`src/rtl/alu_instr_issue_if.sv`:
```
// rtl/alu_instr_issue_if.sv - instruction request / result response handshake bundle for alu_instr_issue
//
// Groups the two valid/ready channels between an instruction source and the
// issue sequencer.
//   Instr/InstrValid/InstrReady          : 16-bit encoded ALU instruction in
//   RspData/RspFlags/RspErr/RspValid/RspReady : captured result out
// master : the instruction source / response consumer
// slave  : the issue sequencer
interface alu_instr_issue_if;
    logic [15:0] Instr;
    logic        InstrValid;
    logic        InstrReady;
    logic [15:0] RspData;
    logic [4:0]  RspFlags;
    logic        RspErr;
    logic        RspValid;
    logic        RspReady;

    modport master (
        output Instr,
        output InstrValid,
        input  InstrReady,
        input  RspData,
        input  RspFlags,
        input  RspErr,
        input  RspValid,
        output RspReady
    );

    modport slave (
        input  Instr,
        input  InstrValid,
        output InstrReady,
        output RspData,
        output RspFlags,
        output RspErr,
        output RspValid,
        input  RspReady
    );
endinterface

```
`src/rtl/alu_instr_issue.sv`:
```
// rtl/alu_instr_issue.sv - decode 16-bit ALU instructions, strobe RegFile_Alu, return result and flags
//
// Purpose:
//   Accepts one encoded instruction at a time, drives the RegFile_Alu control
//   fields with a single-cycle En strobe, captures the resulting RdestOut and
//   Flags one cycle after the write, and returns them over a response
//   handshake. Illegal opcodes are answered with RspErr=1 and never issued.
//
//   Instruction word:
//     [15]    Imm_s
//     [14:11] opcode
//     [10:7]  Rdest
//     [6:3]   Rsrc    (Imm_s=0; [2:0] unused)
//     [6:0]   imm7    (Imm_s=1; sign-extended, Rsrc forced to 0)
//
// Ports:
//   Clk, Rst        clock (rising edge), asynchronous active-low reset
//   bus             instruction in / response out handshakes (slave side)
//   RdestRegLoc     destination / first-operand register
//   RsrcRegLoc      source register
//   Imm, Imm_s      sign-extended immediate and its select
//   OpCode          ALU opcode, bit 4 always 0
//   En              RegFile_Alu write strobe, one cycle per legal instruction
//   RdestOut, Flags result and flags returned by RegFile_Alu
//   IssueCount      wrapping count of legal instructions issued
module alu_instr_issue #(
    parameter int OP_MAX = 9,
    parameter int CNT_W  = 8
) (
    input  logic              Clk,
    input  logic              Rst,
    alu_instr_issue_if.slave  bus,
    output logic [3:0]        RdestRegLoc,
    output logic [3:0]        RsrcRegLoc,
    output logic [15:0]       Imm,
    output logic              Imm_s,
    output logic [4:0]        OpCode,
    output logic              En,
    input  logic [15:0]       RdestOut,
    input  logic [4:0]        Flags,
    output logic [CNT_W-1:0]  IssueCount
);

    typedef enum logic [1:0] {
        IDLE  = 2'd0,
        ISSUE = 2'd1,
        WAIT  = 2'd2,
        RESP  = 2'd3
    } state_t;

    state_t state_q;
    state_t state_d;

    // Field extraction from the incoming word
    logic        dec_imm_s;
    logic [3:0]  dec_op;
    logic [3:0]  dec_rdest;
    logic [3:0]  dec_rsrc;
    logic [15:0] dec_imm;
    logic        dec_legal;
    logic        accept;

    // Registered drive and response state
    logic [3:0]       rdest_q;
    logic [3:0]       rsrc_q;
    logic [15:0]      imm_q;
    logic             imm_s_q;
    logic [3:0]       op_q;
    logic [15:0]      rsp_data_q;
    logic [4:0]       rsp_flags_q;
    logic             rsp_err_q;
    logic [CNT_W-1:0] issue_count_q;

    // Handshake / strobe outputs decoded from state
    logic instr_ready;
    logic rsp_valid;
    logic en;

    assign dec_imm_s = bus.Instr[15];
    assign dec_op    = bus.Instr[14:11];
    assign dec_rdest = bus.Instr[10:7];
    assign dec_rsrc  = dec_imm_s ? 4'd0 : bus.Instr[6:3];
    assign dec_imm   = dec_imm_s ? {{9{bus.Instr[6]}}, bus.Instr[6:0]} : 16'd0;
    assign dec_legal = (int'(dec_op) <= OP_MAX);

    assign accept = instr_ready && bus.InstrValid;

    // Next state and state-decoded outputs
    always_comb begin
        state_d     = state_q;
        instr_ready = 1'b0;
        rsp_valid   = 1'b0;
        en          = 1'b0;
        case (state_q)
            IDLE: begin
                instr_ready = 1'b1;
                if (bus.InstrValid) begin
                    state_d = dec_legal ? ISSUE : RESP;
                end
            end
            ISSUE: begin
                en      = 1'b1;
                state_d = WAIT;
            end
            WAIT: begin
                state_d = RESP;
            end
            RESP: begin
                rsp_valid = 1'b1;
                if (bus.RspReady) begin
                    state_d = IDLE;
                end
            end
            default: begin
                state_d = IDLE;
            end
        endcase
    end

    always_ff @(posedge Clk or negedge Rst) begin
        if (!Rst) begin
            state_q <= IDLE;
        end else begin
            state_q <= state_d;
        end
    end

    // Drive fields are loaded only on acceptance and otherwise hold, so the
    // addressed register stays visible on RdestOut through WAIT and RESP.
    always_ff @(posedge Clk or negedge Rst) begin
        if (!Rst) begin
            rdest_q <= 4'd0;
            rsrc_q  <= 4'd0;
            imm_q   <= 16'd0;
            imm_s_q <= 1'b0;
            op_q    <= 4'd0;
        end else if (accept) begin
            rdest_q <= dec_rdest;
            rsrc_q  <= dec_rsrc;
            imm_q   <= dec_imm;
            imm_s_q <= dec_imm_s;
            op_q    <= dec_op;
        end
    end

    // Response capture: illegal instructions answer straight from IDLE with a
    // zeroed payload; legal ones sample RegFile_Alu one cycle after the write.
    always_ff @(posedge Clk or negedge Rst) begin
        if (!Rst) begin
            rsp_data_q  <= 16'd0;
            rsp_flags_q <= 5'd0;
            rsp_err_q   <= 1'b0;
        end else if (accept && !dec_legal) begin
            rsp_data_q  <= 16'd0;
            rsp_flags_q <= 5'd0;
            rsp_err_q   <= 1'b1;
        end else if (state_q == WAIT) begin
            rsp_data_q  <= RdestOut;
            rsp_flags_q <= Flags;
            rsp_err_q   <= 1'b0;
        end
    end

    always_ff @(posedge Clk or negedge Rst) begin
        if (!Rst) begin
            issue_count_q <= '0;
        end else if (state_q == ISSUE) begin
            issue_count_q <= issue_count_q + CNT_W'(1);
        end
    end

    assign RdestRegLoc = rdest_q;
    assign RsrcRegLoc  = rsrc_q;
    assign Imm         = imm_q;
    assign Imm_s       = imm_s_q;
    assign OpCode      = {1'b0, op_q};
    assign En          = en;
    assign IssueCount  = issue_count_q;

    assign bus.InstrReady = instr_ready;
    assign bus.RspValid   = rsp_valid;
    assign bus.RspData    = rsp_data_q;
    assign bus.RspFlags   = rsp_flags_q;
    assign bus.RspErr     = rsp_err_q;

endmodule
```
`src/flat_wrapper.sv`:
```
// flat-port wrapper written by rule: the top's interface ports become plain ports
module alu_instr_issue_flat 
#(
    parameter int OP_MAX = 9,
    parameter int CNT_W  = 8
)
  (Clk, Rst, RdestRegLoc, RsrcRegLoc, Imm, Imm_s, OpCode, En, RdestOut, Flags, IssueCount, bus_Instr, bus_InstrValid, bus_InstrReady, bus_RspData, bus_RspFlags, bus_RspErr, bus_RspValid, bus_RspReady);
  alu_instr_issue_if bus_i ();
  input  logic Clk;
  input  logic Rst;
  output logic [3:0] RdestRegLoc;
  output logic [3:0] RsrcRegLoc;
  output logic [15:0] Imm;
  output logic Imm_s;
  output logic [4:0] OpCode;
  output logic En;
  input  logic [15:0] RdestOut;
  input  logic [4:0] Flags;
  output logic [CNT_W-1:0] IssueCount;
  input wire logic [$bits(bus_i.Instr)-1:0] bus_Instr;
  input wire logic [$bits(bus_i.InstrValid)-1:0] bus_InstrValid;
  output wire logic [$bits(bus_i.InstrReady)-1:0] bus_InstrReady;
  output wire logic [$bits(bus_i.RspData)-1:0] bus_RspData;
  output wire logic [$bits(bus_i.RspFlags)-1:0] bus_RspFlags;
  output wire logic [$bits(bus_i.RspErr)-1:0] bus_RspErr;
  output wire logic [$bits(bus_i.RspValid)-1:0] bus_RspValid;
  input wire logic [$bits(bus_i.RspReady)-1:0] bus_RspReady;
  assign bus_i.Instr = bus_Instr;
  assign bus_i.InstrValid = bus_InstrValid;
  assign bus_InstrReady = bus_i.InstrReady;
  assign bus_RspData = bus_i.RspData;
  assign bus_RspFlags = bus_i.RspFlags;
  assign bus_RspErr = bus_i.RspErr;
  assign bus_RspValid = bus_i.RspValid;
  assign bus_i.RspReady = bus_RspReady;
  alu_instr_issue #(.OP_MAX(OP_MAX), .CNT_W(CNT_W)) u_core (.Clk(Clk), .Rst(Rst), .bus(bus_i), .RdestRegLoc(RdestRegLoc), .RsrcRegLoc(RsrcRegLoc), .Imm(Imm), .Imm_s(Imm_s), .OpCode(OpCode), .En(En), .RdestOut(RdestOut), .Flags(Flags), .IssueCount(IssueCount));
endmodule
```
`config.mk`:
```
export PLATFORM = ihp-sg13g2
export DESIGN_NAME = alu_instr_issue_flat
export DESIGN_NICKNAME = d
export VERILOG_FILES = /design/src/rtl/alu_instr_issue_if.sv /design/src/rtl/alu_instr_issue.sv /design/src/flat_wrapper.sv
export SDC_FILE = /design/constraint.sdc
export NUM_CORES = 1
export LEC_CHECK = 0
export ABC_AREA = 1
export BUFFER_PORTS_ARGS = -buffer_cell sg13g2_buf_1
export CAP_MARGIN = 20
export CORE_ASPECT_RATIO = 1.75
export CORE_MARGIN = 20
export CORE_UTILIZATION = 52
export CTS_CLUSTER_DIAMETER = 80
export CTS_CLUSTER_SIZE = 4
export DETAILED_ROUTE_END_ITERATION = 8
export PLACE_DENSITY_LB_ADDON = 0.08
export REMOVE_ABC_BUFFERS = 1
export SLEW_MARGIN = 20
export SYNTH_ARGS = -nofsm -noshare
export SYNTH_HDL_FRONTEND = slang
export SYNTH_SLANG_ARGS = --single-unit
```
`constraint.sdc`:
```
create_clock -name Clk -period 1.57 [get_ports Clk]
set_input_delay 0.3925 -clock Clk [delete_from_list [all_inputs] [get_ports Clk]]
set_output_delay 0.3925 -clock Clk [all_outputs]
set_load 0.01 [all_outputs]
```
==> run metrics, run 1 <==
Tap Count=0; CP Capture Type=output port; fin util=65.4%; Mapped Avg Cell Area=18.0 um^2; Sum Neg Setup Slack=0 ns; row count=30; CTS Buf Count=9; H-tree Lvls=3; post-route cell area=4880 um^2; Max Buffers Root-to-Sink=2; Slew @ Worst Pin=0.241 ns; Synth area leader=dfrbpq_1; CTS root buffer=buf_4; sequential fraction of the synthesis area=63.6%; Slew Viols, Final=0; period utilisation layout=75.0%; port buffer count=102; peak fanout along the critical path=5; hold path startpoint=u_core.IssueCount[7]; LEAKAGE=0.189 uW; Die H=156 um; wl on Metal2=4360 um; post-cts resize count=0; Layout Skew=0.00403 ns; DRC errors left=0; share of cells above drive strength 1=6.19%; total track usage=6.58%; Final Hold Fails=0; Core Area=7460 um^2; num ports=104; WL Metal3=3350 um; Critical Setup Path Class=reg -> out; Clock Latency Late Sink=0.23 ns; RSZ-0062 raised after global routing=no; most frequent cells in the layout=buf_1, dfrbpq_1, inv_1; Placer Congestion=0.587; Distinct cells, synth=25; clock-pin slew on the worst setup and hold paths=0.05 ns; yosys warns=1; worst-case reg-to-reg path depth=7; DIE AREA=16600 um^2; initial antenna violation count=0; R2R Setup Slk=0.40 ns; Placement Cell Area=4730 um^2; antenna viol nets, final=0; Final min period=1.18 ns; post-CTS setup buffer count=0; Area growth syn-to-layout=21.8%; CTS sink cnt=52; Metal4 wire len=28 um; R2R Path End=u_core.bus.RspData[8]; PwrDens=950 nW/um^2; diode count=0; worst min path class=reg -> reg; Worst Path Required=1.18 ns; cells after synthesis=223; Worst slew margin=90.4%; Die Span X=106 um; largest net degree at the start of global routing=9; first-pass GRT wire length=11500 um; via count=1676; worst-case vdd ir drop=0.0114 V; FMAX=849 MHz; CP Launch Type=flop; most common cell after layout, fill and taps aside=buf_1; status=complete, no violations; Mapped Area=4010 um^2; hold path depth=1; drt pass-1 iters=4; arrival time worst endpoint=0.79 ns; worst r2r src=u_core.state_q[0]; Starting Density=53.7%; ranking of synthesized cells by area=dfrbpq_1, o21ai_1, nand2_1, inv_1, mux2_1; Vias per Instance=4.94; Routed WL=7740 um; Hold Path Sink=u_core.IssueCount[7]; Initial DRC Count=48; nets@finish=378; Hold-fix buffers, CTS=0; maximum capacitance violations=0; WL/cell=22.8 um; Synth top area share=63.6%; Overflow after GRT=0; top_reg_cell synth=dfrbpq_1; CTS tree=done; top sig layer=Metal4; max-fanout violation count=0; FF+latch count, synth=52; HPWL after DPL=6440 um; vias in the first global route=1732; Setup Viol. Count Final=0
registers in the layout, summed over array words and instances, names as in the netlist:
| name | cells |
|---|---|
| u_core.IssueCount | 8 |
| u_core.bus.RspErr | 1 |
| u_core.bus.RspData | 16 |
| u_core.RdestRegLoc | 4 |
| u_core.op_q | 4 |
| u_core.Imm | 7 |
| u_core.bus.RspFlags | 5 |
| u_core.RsrcRegLoc | 4 |
| u_core.state_q | 2 |
| u_core.Imm_s | 1 |
routing by layer:
| metal | vias to the layer above | GRT usage [%] |
|---|---|---|
| Metal4 | 0 | 0 |
| Metal5 | - | 0 |
| Metal2 | 713 | 17.4 |
| Metal3 | 9 | 9.80 |
| Metal1 | 954 | - |
how the worst max path moves through the flow:
stage	from	to	slack, ns	cells after the start
floorplan	u_core.state_q[1]	u_core.bus.RspData[0]	0.38	4
global placement	bus_InstrValid	u_core.bus.RspData[7]	0.28	6
detailed placement	bus_InstrValid	u_core.bus.RspFlags[0]	0.22	6
CTS	u_core.state_q[0]	En	0.38	3
global route	u_core.state_q[0]	u_core.bus.RspData[7]	0.30	7
finish	u_core.state_q[0]	En	0.39	3
cell type report:
| class | count | area (um^2) |
|---|---|---|
| timing repair buffer | 119 | 884 |
| tie | 1 | 7.26 |
| clock inverter | 4 | 21.8 |
| sequential | 52 | 2550 |
| fill | 364 | 2580 |
| multi-input combinational | 112 | 1060 |
| inverter | 42 | 232 |
| clock buffer | 9 | 131 |
logic make-up (layout without fill, tap and decap cells):
logic type | Yosys count | in the layout | share of synthesized area, %
simple gates | 59 | 59 | 12.3
buf+inv | 58 | 174 | 9.87
flops | 52 | 52 | 63.6
compound gates | 44 | 44 | 10.3
mux | 5 | 5 | 2.26
xor+xnor | 4 | 4 | 1.45
other cells | 1 | 1 | 0.181
cell usage after synthesis (2+ instances only):
cell	instances
dfrbpq_1	52
inv_1	40
o21ai_1	35
nand2_1	34
buf_1	12
a21oi_1	5
mux2_1	5
nor3_1	5
a21o_1	4
nor2_1	4
nand2_2	3
nor2b_1	3
xnor2_1	3
buf_4	2
buf_8	2
inv_2	2
nand2b_1	2
nand3_1	2
nand4_1	2
stage by stage:
step	power, uW	instances	setup slack, ns	hold WS (ns)
after floorplan	3550	207	0.381	0.285
after global placement	4190	326	0.279	0.272
after detailed placement	4220	326	0.224	0.278
after CTS	4700	339	0.377	0.295
after global routing	4910	339	0.298	0.304
final	4640	339	0.392	0.293
critical path: stages (launching register included):
cell,delay [ns]
dfrbpq_1,0.24
nand2_2,0.11
inv_1,0.09
buf_1,0.11
power by group:
group	internal, uW	switching [uW]
Combinational	525	764
Sequential	2640	214
Clock	219	273
No activity file was read; power rests on OpenSTA's default activity.
==> inputs of run 2 (changes only) <==
ABC_AREA = 0   (was 1)
CORE_UTILIZATION = 49   (was 52)
clock period = 1.13 ns   (was 1.57 ns; I/O delays follow)
==> run 2 against run 1 <==
Wire length rose by 8.5%. First-iteration DRC count rose by 100%. Utilization fell by 2.2 points. Hold slack got worse by 0.081 ns. Cell count fell by 2.4%. Via count rose by 0.84%. Register-to-register slack got worse by 0.27 ns. Clock-buffer cell count did not move. Clock power rose by 40%. Sequential power rose by 36%. Critical endpoint unchanged. Largest cell class unchanged.
==> run metrics, run 2 <==
period utilisation layout=94.4%; H-tree Lvls=3; Core Area=8040 um^2; Place WS=0.0999 ns; clock-pin slew on the worst setup and hold paths=0.05 ns; LEAKAGE=0.208 uW; Die Span X=109 um; Vias per Instance=5.11; post-route cell area=5090 um^2; Mapped Avg Cell Area=20.1 um^2; largest net degree at the start of global routing=9; CP Capture Type=output port; Placer Congestion=0.602; hold path startpoint=RdestOut[13]; Placement Cell Area=4920 um^2; Area growth syn-to-layout=24.6%; worst-case vdd ir drop=0.0146 V; Hold Path Sink=u_core.bus.RspData[13]; total track usage=6.91%; Starting Density=50.8%; Setup Viol. Count Final=0; Routed WL=8390 um; CP Launch Type=flop; Worst Path Required=0.85 ns; Clock Latency Late Sink=0.23 ns; Final min period=1.07 ns; drt pass-1 iters=4; R2R Path End=u_core.op_q[2]; CTS tree=done; share of cells above drive strength 1=6.65%; HPWL after DPL=6980 um; Max Buffers Root-to-Sink=2; num ports=104; WL/cell=25.4 um; R2R Setup Slk=0.13 ns; FMAX=938 MHz; hold path depth=3; worst r2r src=u_core.state_q[0]; Final Hold Fails=0; CTS sink cnt=52; most frequent cell after synthesis=dfrbpq_1; most frequent cells in the layout=buf_1, dfrbpq_1, nand2_1; diode count=0; Slew Viols, Final=0; status=complete, no violations; PwrDens=1260 nW/um^2; Critical Setup Path Class=reg -> out; Layout fillers=429; vias in the first global route=1801; port buffer count=102; Synth area leader=dfrbpq_1; CTS root buffer=buf_4; CP startpoint=u_core.state_q[0]; initial antenna violation count=0; top_reg_cell synth=dfrbpq_1; Initial DRC Count=98; DRC errors left=0; Worst slew margin=90.2%; CTS Buf Count=9; FF+latch count, synth=52; DIE AREA=17500 um^2; sequential fraction of the synthesis area=62.4%; ranking of synthesized cells by area=dfrbpq_1, mux2_1, nand2_1, a21oi_1, buf_1; Slew @ Worst Pin=0.246 ns; nets@finish=370; Tap Count=0; max FFs per register=16; cells after synthesis=203; smallest setup slack after layout=0.0636 ns; row count=31; RSZ-0062 raised after global routing=no; Distinct cells, synth=22; most common cell after layout, fill and taps aside=buf_1; max-fanout violation count=0; antenna viol nets, final=0; maximum capacitance violations=0; via count=1690; Mapped Area=4080 um^2; Layout Skew=0.00272 ns; arrival time worst endpoint=0.78 ns; Synth top area share=62.4%; worst min path class=in -> reg; Die H=161 um; yosys warns=1; worst-case reg-to-reg path depth=4; list of most frequent post-synthesis cells=dfrbpq_1, nand2_1, a21oi_1, mux2_1, buf_1; first-pass GRT wire length=12800 um; peak fanout along the critical path=8; Overflow after GRT=0
run 2: changes by cell type after synthesis, moves of 4 or more:
| cell | before | now |
|---|---|---|
| a21oi_1 | 5 | 21 |
| o21ai_1 | 35 | 2 |
| inv_1 | 40 | 2 |
| nand2_1 | 34 | 46 |
| mux2_1 | 5 | 20 |
| buf_1 | 12 | 17 |
| nor3_1 | 5 | 1 |
| and2_1 | 0 | 10 |
run 2: worst max-delay path by stage:
stage / endpoint / slack, ns / cells after the start
floorplan: u_core.Imm[14] / -0.1 / 3
global placement: u_core.bus.RspFlags[4] / 0.12 / 6
detailed placement: u_core.bus.RspFlags[3] / 0.1 / 6
CTS: bus_RspValid / 0.005 / 3
global route: En / 0.003 / 2
finish: En / 0.06 / 2
run 2: logic make-up (layout without fill, tap and decap cells):
group,after synthesis,in the layout,share of synthesized area [%]
AO/OA/AOI/OAI,24,24,5.42
XOR/XNOR,8,8,2.84
buffers and inverters,22,150,4.58
flip-flops,52,52,62.4
multiplexers,20,20,8.88
other,1,1,0.178
AND/OR/NAND/NOR,76,76,15.7
run 2: routing by layer:
metal   vias to the layer above  global-route usage [%]  wire [um]
Metal1                      948                       -          -
Metal2                      724                    19.3       4730
Metal3                       18                    9.66       3560
Metal4                        0                       0         95
Metal5                        -                       0          0
run 2: final cells by class:
class / instances / area (um^2) / area share [%]
timing repair buffer: 135 / 1020 / 20.1
sequential: 52 / 2550 / 50.1
inverter: 2 / 10.9 / 0.214
clock buffer: 9 / 131 / 2.57
multi-input combinational: 128 / 1350 / 26.5
tie: 1 / 7.26 / 0.143
clock inverter: 4 / 21.8 / 0.428
run 2: through the flow:
step / cells / total power, uW / hold slack (ns) / utilization [%] / TNS, ns
after CTS: 329 / 6480 / 0.202 / 63.1 / 0
after global placement: 316 / 5750 / 0.267 / 61.1 / 0
after floorplan: 183 / 4840 / 0.281 / - / -1.92
after global routing: 331 / 6800 / 0.198 / 63.3 / 0
after detailed placement: 316 / 5800 / 0.270 / 61.1 / 0
final: 331 / 6430 / 0.212 / 63.3 / 0
run 2: timing repair:
| item | in CTS | in global routing |
|---|---|---|
| hold buffers | 0 | 0 |
| setup buffers | 0 | 2 |
| setup endpoints to repair | 1 | 2 |
| gates resized for setup | 1 | 1 |
run 2: worst max-delay path, cell delays in order (launching register included):
cell      delay (ns)
dfrbpq_1        0.27
nor2b_2         0.17
buf_1           0.11
run 2: power breakdown:
part	internal (uW)	switching (uW)
clock	304	386
combinational	877	970
sequential	3590	306
